### src/rtl/cache_pkg.sv
// cache_pkg: shared types and constants for the direct-mapped data cache.
//   cache_state_t  - controller states (IDLE, FILL, WRITE)
//   DEFAULT_WIDTH  - default data/address width
//   DEFAULT_SETS   - default number of lines (power of two, >= 2)
//   INDEX_W/TAG_W  - index/tag widths for the default geometry
package cache_pkg;

    typedef enum logic [1:0] {
        IDLE  = 2'd0,
        FILL  = 2'd1,
        WRITE = 2'd2
    } cache_state_t;

    localparam int unsigned DEFAULT_WIDTH = 32;
    localparam int unsigned DEFAULT_SETS  = 8;
    localparam int unsigned INDEX_W       = $clog2(DEFAULT_SETS);
    localparam int unsigned TAG_W         = DEFAULT_WIDTH - 2 - INDEX_W;

endpackage

### src/rtl/data_cache_array.sv
// data_cache_array: valid/tag/data storage for a direct-mapped cache.
//   clk, rst   - clock; synchronous active-high reset clears all valid bits
//   wr_en      - write valid=1, wr_tag and wr_data into line wr_index
//   rd_index   - combinational read port index
//   rd_valid   - valid bit of the addressed line
//   rd_tag     - tag of the addressed line
//   rd_data    - data word of the addressed line
module data_cache_array #(
    parameter int unsigned WIDTH = 32,
    parameter int unsigned SETS  = 8,
    parameter int unsigned IDX_W = 3,
    parameter int unsigned TAG_W = 27
) (
    input  logic             clk,
    input  logic             rst,
    input  logic             wr_en,
    input  logic [IDX_W-1:0] wr_index,
    input  logic [TAG_W-1:0] wr_tag,
    input  logic [WIDTH-1:0] wr_data,
    input  logic [IDX_W-1:0] rd_index,
    output logic             rd_valid,
    output logic [TAG_W-1:0] rd_tag,
    output logic [WIDTH-1:0] rd_data
);

    logic [SETS-1:0]  valid_q;
    logic [TAG_W-1:0] tag_q  [SETS];
    logic [WIDTH-1:0] data_q [SETS];

    always_ff @(posedge clk) begin
        if (rst) begin
            valid_q <= '0;
        end else if (wr_en) begin
            valid_q[wr_index] <= 1'b1;
        end
    end

    // Tag/data need no reset; a write coinciding with reset is dropped so an
    // abandoned transaction never lands in the array.
    always_ff @(posedge clk) begin
        if (wr_en && !rst) begin
            tag_q[wr_index]  <= wr_tag;
            data_q[wr_index] <= wr_data;
        end
    end

    assign rd_valid = valid_q[rd_index];
    assign rd_tag   = tag_q[rd_index];
    assign rd_data  = data_q[rd_index];

endmodule

### src/rtl/data_cache.sv
// data_cache: direct-mapped, write-through, no-write-allocate data cache
// sitting in the memory stage of a pipeline.
//   clk, rst     - clock; synchronous active-high reset
//   memRead_M    - load request
//   memWrite_M   - store request (wins when both requests are high)
//   ALUResult_M  - byte address, bits [1:0] ignored
//   writeData_M  - store data
//   readData_M   - load data, valid when memRead_M=1 and stall_M=0
//   stall_M      - freeze request; upstream holds inputs stable while high
//   mem_req      - backing-memory request valid
//   mem_we       - backing-memory request is a write
//   mem_addr     - word-aligned backing-memory address
//   mem_wdata    - backing-memory write data
//   mem_ack      - one-cycle completion pulse from backing memory
//   mem_rdata    - backing-memory read data, valid with mem_ack
module data_cache
    import cache_pkg::*;
#(
    parameter int unsigned WIDTH = DEFAULT_WIDTH,
    parameter int unsigned SETS  = DEFAULT_SETS
) (
    input  logic             clk,
    input  logic             rst,
    input  logic             memRead_M,
    input  logic             memWrite_M,
    input  logic [WIDTH-1:0] ALUResult_M,
    input  logic [WIDTH-1:0] writeData_M,
    output logic [WIDTH-1:0] readData_M,
    output logic             stall_M,
    output logic             mem_req,
    output logic             mem_we,
    output logic [WIDTH-1:0] mem_addr,
    output logic [WIDTH-1:0] mem_wdata,
    input  logic             mem_ack,
    input  logic [WIDTH-1:0] mem_rdata
);

    localparam int unsigned IDX_W    = $clog2(SETS);
    localparam int unsigned TAG_BITS = WIDTH - 2 - IDX_W;

    cache_state_t state_q, state_d;

    logic [WIDTH-3:0]    req_word_q;
    logic [WIDTH-1:0]    req_wdata_q;
    logic                req_hit_q;
    logic                store_done_q;

    logic [IDX_W-1:0]    cur_index;
    logic [TAG_BITS-1:0] cur_tag;
    logic [IDX_W-1:0]    req_index;
    logic [TAG_BITS-1:0] req_tag;

    logic                rd_valid;
    logic [TAG_BITS-1:0] rd_tag;
    logic [WIDTH-1:0]    rd_data;
    logic                hit;

    logic                arr_we;
    logic [WIDTH-1:0]    arr_wdata;

    logic                unused_addr_lsbs;

    assign unused_addr_lsbs = ^ALUResult_M[1:0];

    assign cur_index = ALUResult_M[IDX_W+1:2];
    assign cur_tag   = ALUResult_M[WIDTH-1:IDX_W+2];
    assign req_index = req_word_q[IDX_W-1:0];
    assign req_tag   = req_word_q[WIDTH-3:IDX_W];

    assign hit       = rd_valid && (rd_tag == cur_tag);

    assign mem_addr  = {req_word_q, 2'b00};
    assign mem_wdata = req_wdata_q;

    data_cache_array #(
        .WIDTH (WIDTH),
        .SETS  (SETS),
        .IDX_W (IDX_W),
        .TAG_W (TAG_BITS)
    ) u_array (
        .clk      (clk),
        .rst      (rst),
        .wr_en    (arr_we),
        .wr_index (req_index),
        .wr_tag   (req_tag),
        .wr_data  (arr_wdata),
        .rd_index (cur_index),
        .rd_valid (rd_valid),
        .rd_tag   (rd_tag),
        .rd_data  (rd_data)
    );

    always_ff @(posedge clk) begin
        if (rst) begin
            state_q <= IDLE;
        end else begin
            state_q <= state_d;
        end
    end

    // Request address/data/hit are captured when leaving IDLE so the memory
    // interface stays stable for the whole transaction.
    always_ff @(posedge clk) begin
        if (rst) begin
            req_word_q   <= '0;
            req_wdata_q  <= '0;
            req_hit_q    <= 1'b0;
            store_done_q <= 1'b0;
        end else begin
            store_done_q <= (state_q == WRITE) && mem_ack;
            if ((state_q == IDLE) && (state_d != IDLE)) begin
                req_word_q  <= ALUResult_M[WIDTH-1:2];
                req_wdata_q <= writeData_M;
                req_hit_q   <= hit;
            end
        end
    end

    always_comb begin
        state_d    = state_q;
        stall_M    = 1'b0;
        readData_M = '0;
        mem_req    = 1'b0;
        mem_we     = 1'b0;
        arr_we     = 1'b0;
        arr_wdata  = mem_rdata;
        unique case (state_q)
            IDLE: begin
                if (memWrite_M) begin
                    // The completed store is still presented for one cycle
                    // after its ack; let it retire instead of reissuing it.
                    if (!store_done_q) begin
                        stall_M = 1'b1;
                        state_d = WRITE;
                    end
                end else if (memRead_M) begin
                    if (hit) begin
                        readData_M = rd_data;
                    end else begin
                        stall_M = 1'b1;
                        state_d = FILL;
                    end
                end
            end
            FILL: begin
                mem_req = 1'b1;
                stall_M = 1'b1;
                if (mem_ack) begin
                    arr_we  = 1'b1;
                    state_d = IDLE;
                end
            end
            WRITE: begin
                mem_req = 1'b1;
                mem_we  = 1'b1;
                stall_M = 1'b1;
                if (mem_ack) begin
                    arr_we    = req_hit_q;
                    arr_wdata = req_wdata_q;
                    state_d   = IDLE;
                end
            end
            default: begin
                state_d = IDLE;
            end
        endcase
    end

endmodule

### config.mk
export PLATFORM = asap7
export DESIGN_NAME = data_cache
export DESIGN_NICKNAME = d
export VERILOG_FILES = /design/src/rtl/cache_pkg.sv /design/src/rtl/data_cache_array.sv /design/src/rtl/data_cache.sv
export SDC_FILE = /design/constraint.sdc
export NUM_CORES = 1
export LEC_CHECK = 0
export BUFFER_PORTS_ARGS = -buffer_cell BUFx2_ASAP7_75t_R
export CAP_MARGIN = 20
export CORE_ASPECT_RATIO = 0.75
export CORE_UTILIZATION = 35
export CORNER = WC
export DETAILED_ROUTE_END_ITERATION = 10
export SYNTH_ARGS = -nofsm -noshare
export SYNTH_HDL_FRONTEND = slang
export SYNTH_SLANG_ARGS = --single-unit
export TNS_END_PERCENT = 100
### constraint.sdc
# times in ps, capacitances in fF
create_clock -name clk -period 1640 [get_ports clk]
set_clock_uncertainty 5 [all_clocks]
set_input_delay 164 -clock clk [delete_from_list [all_inputs] [get_ports clk]]
set_output_delay 164 -clock clk [all_outputs]
set_load 2 [all_outputs]
==> metrics, run 1 <==
outcome finished, final reports clean; CTS Root Cell BUFx8; Final Hold Vio Count 0; largest net degree at the start of global routing 87; CTS tree done; Die Area 1230 sq um; Leakage 4930 nW; Post-Route Setup TNS 0 ps; Worst slew margin 12.4%; CP delay by family, top simple AND/OR/NAND/NOR gates; IO Pins 200; Buf/Inv on CP 4; #FFs+latches synth 546; row cnt 105; final net count 3125; Worst Path Max Fanout 68; crit-path max cell delay 132 ps; most common cell in the netlist DFFHQNx1; WS Path Type in2out; Num CTS Buffers 31; ranking of synthesized cells by area DFFHQNx1, OA21x2, NAND2x1; Setup crit end kind output port; CP max stage cell BUFx5; first-pass GRT wire length 13800 microns; H-tree depth 1; cts hold-fix bufs 0; Worst Hold Class in2reg; vias in the first global route 22600; PD cells 2270 nW/um^2; Clock Path Buffers 3; Fin Hold WS 36.3 ps; Synth Warn # 1; FF-to-FF path depth 10; DRT Wirelength 9580 microns; RSZ-0062 raised after global routing false; crit path DAT 1145 ps; max_cap viols 0; Vias 26700; CTS resizes 0; top_reg_cell synth DFFHQNx1; critical hold path startpoint writeData_M[18]; share of cells above drive strength 1 38.6%; Antenna diodes 0; Die H 30.6 microns; All-Layer GR Usage 9.04%; Reg clk slew, reported paths 26 ps; worst IR drop on VDD 0.940 mV; mapped cell area 382 sq um; leading area contributor after synthesis DFFHQNx1; Hold Crit Depth 3; worst-margin pin slew 280 ps; critical path depth 13; Worst R2R Start u_array.tag_q[3][3]; syn_area_per_cell 0.126 sq um; drt wl/cell 2.89 microns; sequential share of the synthesized area 41.7%; area growth from synthesis to layout 5.37%; Slew Viols, Final 0; Core ar. 1080 sq um; postcts setup bufs 0; crit share post-route 80.1%; grt ovf 0; DRC viols 0; Post-Synthesis Cells 3024; final setup fails 0; min cycle time layout 1314 ps; async set-reset flop share out of synthesis 0%; Routed Antenna Nets 0; R2R setup slack 752 ps; placer congestion estimate 0.548; drt first-iter violations 494; Cell Chain, Critical Path BUFx8 > BUFx5 > NAND2x1 > OA211x2 > OR3x1 > AO33x2 > OR3x1 > OR5x1 > OR5x1 > NOR2x1 > BUFx2 > OA211x2 > BUFx2; share of the synthesized area in the top cell type 41.7%; most instantiated cells after synthesis DFFHQNx1, NAND2x1, OA21x2, INVx1, BUFx2; PortBufs 195; Reg-to-Reg End req_word_q[19]; vias per inst 8.06; clock sinks 546; DRT Pass-1 Iters 6; Die Wd 40.1 microns; WHS Endpoint mem_wdata[18]; crit path launch type input pin; Distinct cells, synth 36; Peak Freq 761 MHz; WP data required 1471 ps; dpl hpwl 5800 microns; initial core utilization 35.4%; worst skew pair latency 159 ps
[sequential cells by signal, summed over array words and instances, names as in the netlist]
signal	count
store_done_q	1
u_array.tag_q	216
u_array.valid_q	8
u_array.data_q	256
req_hit_q	1
req_word_q	30
mem_wdata	32
state_q	2
[power breakdown]
part	total, mW	internal, mW	switching (mW)
Combinational	0.218	0.123	0.0914
Clock	0.259	0.143	0.115
Sequential	0.437	0.408	0.0280
Total	0.914	0.674	0.235
[worst reg2reg max path, stage by stage (launching register included)]
cell and delay, ps:
DFFHQNx1 89, NAND2x1 17, OA211x2 59, OR3x1 56, AO33x2 62, OR3x1 46, OR5x1 78, OR5x1 114
AO21x2 125, BUFx3 119, AOI221x1 74
[layout by cell type (no fill, tap or decap), types with 2 or more instances in the layout]
cell type,Yosys,final
NAND2x1,492,492
NOR2x1,39,39
AO32x1,6,6
OR4x1,11,11
AOI211x1,3,3
OR5x1,4,4
BUFx10,0,5
BUFx4f,1,3
AO33x2,4,4
BUFx24,0,6
BUFx2,250,213
TIELOx1,1,2
AND4x1,2,2
OA21x2,481,481
OR2x2,68,68
OA211x2,195,195
BUFx8,0,5
XNOR2x2,7,7
NOR3x1,3,3
OA33x2,2,2
BUFx3,14,7
AND2x2,107,107
OAI22x1,4,4
INVx1,330,328
OR3x1,65,65
AOI21x1,7,7
OA22x2,10,10
AOI221x1,62,62
AND3x1,49,49
DFFHQNx1,546,546
BUFx16f,0,28
AO21x1,242,241
OAI21x1,6,6
INVx3,0,12
BUFx5,0,15
[per-layer routing]
metal	GRT usage, %	routed length, microns	part of all wire (%)
M2	23.6	4240	44
M3	17.3	4340	45
M4	1.91	772	8.1
M5	1.22	229	2.4
M6	0	0	0
M7	0	0	0
[cells by family after synthesis]
kind of cell,after synthesis,share of synthesized area [%]
xor+xnor,8,0.336
compound gates,1024,29.3
buf+inv,603,9.19
other cells,1,0.0115
flops,546,41.7
simple gates,842,19.5
[through the flow]
stage	instances	utilization (%)	cell area, sq um	total power [mW]	setup WS (ps)
finish	3312	37.3	402	0.914	326
global placement	3254	35.9	387	0.664	359
detailed placement	3254	35.9	387	0.665	357
CTS	3312	37.3	402	0.916	353
floorplan	3025	-	382	0.638	717
global route	3312	37.3	402	0.939	305
[how the worst max path moves through the flow]
stage,from,endpoint
2_1_floorplan,ALUResult_M[2],readData_M[22]
3_3_place_gp,ALUResult_M[4],readData_M[9]
3_5_place_dp,ALUResult_M[4],readData_M[9]
4_1_cts,ALUResult_M[4],readData_M[9]
5_1_grt,ALUResult_M[4],readData_M[9]
6_report,ALUResult_M[2],readData_M[1]
[cell type report]
type	count	area (sq um)
Sequential cell	546	159
Clock inverter	12	1.27
Clock buffer	46	13.6
Inverter	331	14.6
Timing Repair Buffer	238	18.4
Tap cell	263	7.67
Fill cell	5269	677
Tie cell	2	0.0875
Multi-Input combinational cell	1874	187
No activity file was read; power rests on OpenSTA's default activity.
==> run 2, diff against run 1 <==
==> constraint.sdc (replaced) <==
# times in ps, capacitances in fF
create_clock -name clk -period 1300 [get_ports clk]
set_clock_uncertainty 5 [all_clocks]
set_input_delay 130 -clock clk [delete_from_list [all_inputs] [get_ports clk]]
set_output_delay 130 -clock clk [all_outputs]
set_load 2 [all_outputs]
==> run 2 against run 1 <==
Effect of this change:
- first-iteration DRC count is 4.0% higher
- final area up 0.40%
- register-to-register slack got worse by 280 ps
- final cell count increased by 0.85%
- core utilization grew 0.15 points
- sequential share of layout area fell by 0.16 points
- critical path type unchanged
- largest power group unchanged
==> metrics, run 2 (synthesis gave the netlist of run 1 again) <==
worst-margin pin slew 320 ps (+39.2 ps); first-pass GRT wire length 13800 microns (about the same); IO Pins 200 (unchanged); crit path launch ALUResult_M[2]; Die H 30.6 microns (unchanged); max_cap viols 0 (unchanged); post-route insts no fill 3340 (+0.85%); Post-Route Setup TNS 0 ps (unchanged); Reg-to-Reg End req_word_q[29]; dpl hpwl 5770 microns (-0.43%); commonest cells after routing, fill and taps aside DFFHQNx1, NAND2x1, OA21x2, INVx1; Routed Antenna Nets 0 (unchanged); R2R setup slack 469 ps (-283 ps); Leakage 4950 nW (+0.37%); area of placed instances 388 sq um (+0.20%); vias in the first global route 22700 (+0.22%); min cycle time layout 1177 ps; pre-CTS setup slack 171 ps (-186 ps); post-route cell area 404 sq um (+0.40%); DRC viols 0 (unchanged); crit-path max cell delay 135 ps (+3 ps); area growth from synthesis to layout 5.78%; H-tree depth 1 (unchanged); Worst Hold Class in2reg; max reg flops 256 (unchanged); DRT Wirelength 9530 microns (-0.59%); WS Path Type in2out; WL M4 706 microns (-8.5%); Clock Path Buffers 3 (unchanged); DRT M2 WL 4150 microns (-2.1%); Worst Setup EP readData_M[6]; final net count 3154 (+0.93%); Worst R2R Start u_array.tag_q[7][3]; Die Area 1230 sq um (unchanged); clock sinks 546 (unchanged); dpl cells 3263 (+0.28%); Core ar. 1080 sq um (unchanged); postcts setup bufs 0 (unchanged); Peak Freq 849 MHz; crit path DAT 1042 ps (-103 ps); Slew Viols, Final 0 (unchanged); Top reg by flops u_array.data_q; CP delay by family, top simple AND/OR/NAND/NOR gates; outcome finished, final reports clean; worst skew pair latency 157 ps (-3 ps); Buf/Inv on CP 4 (unchanged); CTS Root Cell BUFx8; Reg clk slew, reported paths 25 ps (about the same); worst IR drop on VDD 1.25 mV (+33%); Cell Chain, Critical Path BUFx8 > BUFx5 > NAND2x1 > OA211x2 > OR3x1 > AND3x1 > OR4x1 > OR4x1 > OR5x1 > NOR2x1 > BUFx6f > OA211x2 > BUFx2; placer congestion estimate 0.549 (+0.13%); critical path depth 13 (unchanged); share of cells above drive strength 1 39.2% (+0.56 points); Worst slew margin 0.137% (-12 points); CP max stage cell BUFx5; Util after Layout 37.4% (+0.15 points); PortBufs 195 (unchanged); row cnt 105 (unchanged); grt ovf 0 (unchanged); CTS tree done; Die Wd 40.1 microns (unchanged); drt wl/cell 2.85 microns (-1.4%); Worst Path Max Fanout 83 (+22%); RSZ-0062 raised after global routing false; Antenna diodes 0 (unchanged); crit path launch type input pin; Num CTS Buffers 31 (unchanged); largest net degree at the start of global routing 87 (unchanged); WP data required 1165 ps (-306 ps); most common cell after layout, fill and taps aside DFFHQNx1; initial core utilization 35.4% (unchanged); slack of the critical path 123 ps (-203 ps); PD cells 2820 nW/um^2 (+24%); top layer in use M5; vias per inst 7.98 (-0.90%); FF-to-FF path depth 10 (unchanged); All-Layer GR Usage 8.99% (-0.051 points); crit share post-route 90.6%; Final Hold Vio Count 0 (unchanged); Pwr Total 1.14 mW (+25%); Fin Hold WS 9.09 ps (-27.2 ps); DRT Pass-1 Iters 4 (-2); final setup fails 0 (unchanged); Vias 26700 (-0.060%); drt first-iter violations 514 (+4.0%); M3 routed WL 4450 microns (+2.4%); Setup crit end kind output port
-- run 2: area by class of cell --
type | count | area [sq um]
Inverter | 331 | 14.6
Multi-Input combinational cell | 1874 | 187
Timing Repair Buffer | 267 | 20.7
Clock buffer | 44 | 12.7
Tap cell | 263 | 7.67
Clock inverter | 13 | 1.49
Fill cell | 5197 | 676
Sequential cell | 546 | 159
Tie cell | 2 | 0.0875
-- run 2: repair_timing --
action / 4_1_cts / 5_1_grt
resized for setup: 0 / 0
hold buffers: 14 / 6
endpoints found under the hold margin: 14 / 6
-- run 2: how the worst min path moves through the flow --
stage | end | slack [ps] | startpoint | depth (start not counted)
finish | mem_wdata[27] | 9 | writeData_M[27] | 3
global route | mem_wdata[23] | 0.2 | writeData_M[23] | 3
CTS | mem_wdata[12] | 0.04 | writeData_M[12] | 3
detailed placement | u_array.valid_q[3] | 76 | u_array.valid_q[3] | 1
global placement | u_array.valid_q[2] | 75 | u_array.valid_q[2] | 1
floorplan | u_array.valid_q[3] | 73 | u_array.valid_q[3] | 1
-- run 2: worst min-delay path, cell delays in order --
cell and delay [ps]:
BUFx2 23, INVx1 12, AOI221x1 23
-- run 2: where the power goes --
part / switching (mW) / total (mW) / internal [mW]
combinational: 0.115 / 0.274 / 0.156
clock: 0.145 / 0.314 / 0.169
sequential: 0.0353 / 0.551 / 0.514
total: 0.296 / 1.14 / 0.839
-- run 2: per-layer routing --
metal / track usage, % / up-vias
M6: 0 / 0
M3: 17.8 / 1272
M7: 0 / -
M1: - / 10100
M2: 23.0 / 15100
M4: 1.69 / 222
M5: 1.16 / 0
==> run 3, diff against run 2 <==
--- a/config.mk
+++ b/config.mk
@@ -5,6 +5,7 @@
 export SDC_FILE = /design/constraint.sdc
 export NUM_CORES = 1
 export LEC_CHECK = 0
+export ABC_AREA = 1
 export BUFFER_PORTS_ARGS = -buffer_cell BUFx2_ASAP7_75t_R
 export CAP_MARGIN = 20
 export CORE_ASPECT_RATIO = 0.75
==> run 3 against run 2 <==
Effect of this change:
- the run now ends with max-slew violations unresolved
- via count up 17%
- sequential power rose by 5.1%
- largest power group unchanged
- final area increased by 13%
- critical endpoint is now readData_M[24]
==> metrics, run 3 <==
share of the synthesized area in the top cell type 35.9% (-5.8 points); drt first-iter violations 656 (+28%); Die H 32.8 microns (+7.3%); dpl hpwl 7040 microns (+22%); CP max stage cell BUFx6f; Cell Chain, Critical Path BUFx8 > CKINVDCx16 > BUFx6f > NOR2x1 > NOR2x1 > OAI21x1 > NAND2x1 > INVx1 > OAI21x1 > OR4x1 > NOR3x1 > NAND3x2 > BUFx3 > NOR2x1 > BUFx2; crit path DAT 1026 ps (-16 ps); worst IR drop on VDD 0.957 mV (-23%); area of placed instances 442 sq um (+14%); Vias 31300 (+17%); Post-Route Setup TNS 0 ps (unchanged); placer congestion estimate 0.554 (+0.97%); All-Layer GR Usage 9.44% (+0.45 points); Top reg by flops u_array.data_q; min cycle time layout 1161 ps (-16.0 ps); H-tree depth 2 (+1); grt ovf 0 (unchanged); Leakage 4960 nW (+0.14%); WP data required 1165 ps (about the same); Worst Path Max Fanout 123 (+48%); PD cells 2620 nW/um^2 (-7.0%); Die Wd 43.1 microns (+7.4%); failing checks max-slew violations; outcome finished with violations; crit share post-route 89.3% (-1.2 points); most instantiated cells after synthesis AO21x1, DFFHQNx1, OAI21x1, NOR2x1, AOI21x1; final setup fails 0 (unchanged); final net count 3615 (+15%); initial core utilization 35.4% (+0.057 points); worst skew pair latency 141 ps (-16 ps); Buf/Inv on CP 6 (+2); IO Pins 200 (unchanged); Crit path top cell by count NOR2x1; row cnt 113 (+7.6%); Worst slew margin -0.775% (-0.91 points); Clock Path Buffers 3 (unchanged); max_cap viols 0 (unchanged); Distinct cells, synth 33 (-8.3%); largest net degree at the start of global routing 124 (+43%); Antenna diodes 0 (unchanged); vias per inst 8.18 (+2.5%); CTS Root Cell BUFx8; Final Hold Vio Count 0 (unchanged); commonest cells after routing, fill and taps aside AO21x1, DFFHQNx1, OAI21x1, NOR2x1, AOI21x1; first-pass GRT wire length 16600 microns (+20%); worst-margin pin slew 322 ps (+2.92 ps); area growth from synthesis to layout 2.91%; DRT Wirelength 11400 microns (+20%); Worst Hold Class in2reg; post-route cell area 456 sq um (+13%); Die Area 1410 sq um (+15%); CTS resizes 0 (unchanged); clock sinks 546 (unchanged); PortBufs 195 (unchanged); leading area contributor after synthesis DFFHQNx1; async set-reset flop share out of synthesis 0% (unchanged); drt wl/cell 2.98 microns (+4.6%); WS Path Type in2out; share of cells above drive strength 1 11.9% (-27 points); #FFs+latches synth 546 (unchanged); crit-path max cell delay 109 ps (-26 ps); Post-Synthesis Cells 3538 (+17%); Setup crit end kind output port; Slew Viols, Final 9 (+9); most common cell in the netlist AO21x1; Reg clk slew, reported paths 24 ps (-2 ps); Peak Freq 861 MHz (+1.4%); DRT Pass-1 Iters 4 (unchanged); CP delay by family, top buffers and inverters; top_reg_cell synth DFFHQNx1; most common cell after layout, fill and taps aside AO21x1; ranking of synthesized cells by area DFFHQNx1, AO21x1, OAI21x1; Pwr Total 1.20 mW (+5.1%); mapped cell area 443 sq um (+16%); Core ar. 1250 sq um (+16%); sequential share of the synthesized area 35.9% (-5.8 points); CTS tree done; RSZ-0062 raised after global routing false; crit path launch type input pin; max reg flops 256 (unchanged); syn_area_per_cell 0.125 sq um (-0.68%); Routed Antenna Nets 0 (unchanged); Synth Warn # 1 (unchanged); Num CTS Buffers 34 (+9.7%); vias in the first global route 27200 (+20%); DRC viols 0 (unchanged)
-- run 3: cells by family (layout without fill, tap and decap cells) --
logic type / Yosys count / in the layout / share of synthesized area [%]
compound gates: 1567 / 1567 / 36.2
xor+xnor: 2 / 2 / 0.0723
buf+inv: 561 / 559 / 9.33
flops: 546 / 546 / 35.9
other cells: 1 / 2 / 0.00986
simple gates: 861 / 861 / 18.5
-- run 3: per-layer routing --
metal / up-vias / track usage (%) / wire length, microns / part of all wire (%)
M1: 11800 / - / - / -
M2: 17600 / 24.2 / 4870 / 43
M3: 1633 / 18.5 / 5300 / 47
M4: 226 / 1.71 / 977 / 8.6
M5: 0 / 1.45 / 247 / 2.2
M6: 0 / 0 / 0 / 0
M7: - / 0 / 0 / 0
-- run 3: what timing repair did --
item	in CTS	in global routing
setup buffers	0	0
hold buffers	0	8
setup endpoints to repair	0	0
hold endpoints to repair	0	8
-- run 3: final cells by class --
type | instances | area, sq um
Inverter | 239 | 11.3
Multi-Input combinational cell | 2430 | 243
Tap cell | 283 | 8.25
Clock inverter | 5 | 0.889
Timing Repair Buffer | 261 | 20.6
Tie cell | 2 | 0.0875
Sequential cell | 546 | 159
Clock buffer | 54 | 13.2
Fill cell | 5936 | 796
-- run 3: stage by stage --
stage | hold WS [ps] | setup slack (ps) | std cells | utilization [%]
after CTS | 1.14 | 220 | 3812 | 36.4
after floorplan | 73.2 | 594 | 3539 | -
after global placement | 75.1 | 228 | 3753 | 35.3
final | 12.1 | 139 | 3820 | 36.4
after global routing | 0.0332 | 175 | 3820 | 36.4
after detailed placement | 75.3 | 224 | 3753 | 35.3
-- run 3: path summary, 6_finish.rpt --
path / from / endpoint / slack, ps / depth (start not counted)
max: ALUResult_M[2] / readData_M[24] / 139 / 15
min: writeData_M[10] / mem_wdata[10] / 12 / 3
max reg2reg: state_q[0] / u_array.data_q[4][22] / 530 / 10
min reg2reg: u_array.valid_q[7] / u_array.valid_q[7] / 75 / 1
-- run 3: power breakdown --
part	internal (mW)	leakage [nW]	switching (mW)
clock network	0.167	292	0.145
registers	0.528	1760	0.0491
logic	0.142	2910	0.163
-- run 3: worst register-to-register path, stage by stage (launching register included) --
cell and delay (ps):
DFFHQNx1 100, INVx1 40, NOR2x1 33, NOR2x1 25
INVx1 27, OA211x2 73, AND3x1 55, BUFx5 99
INVx3 114, BUFx2 122, OAI21x1 45
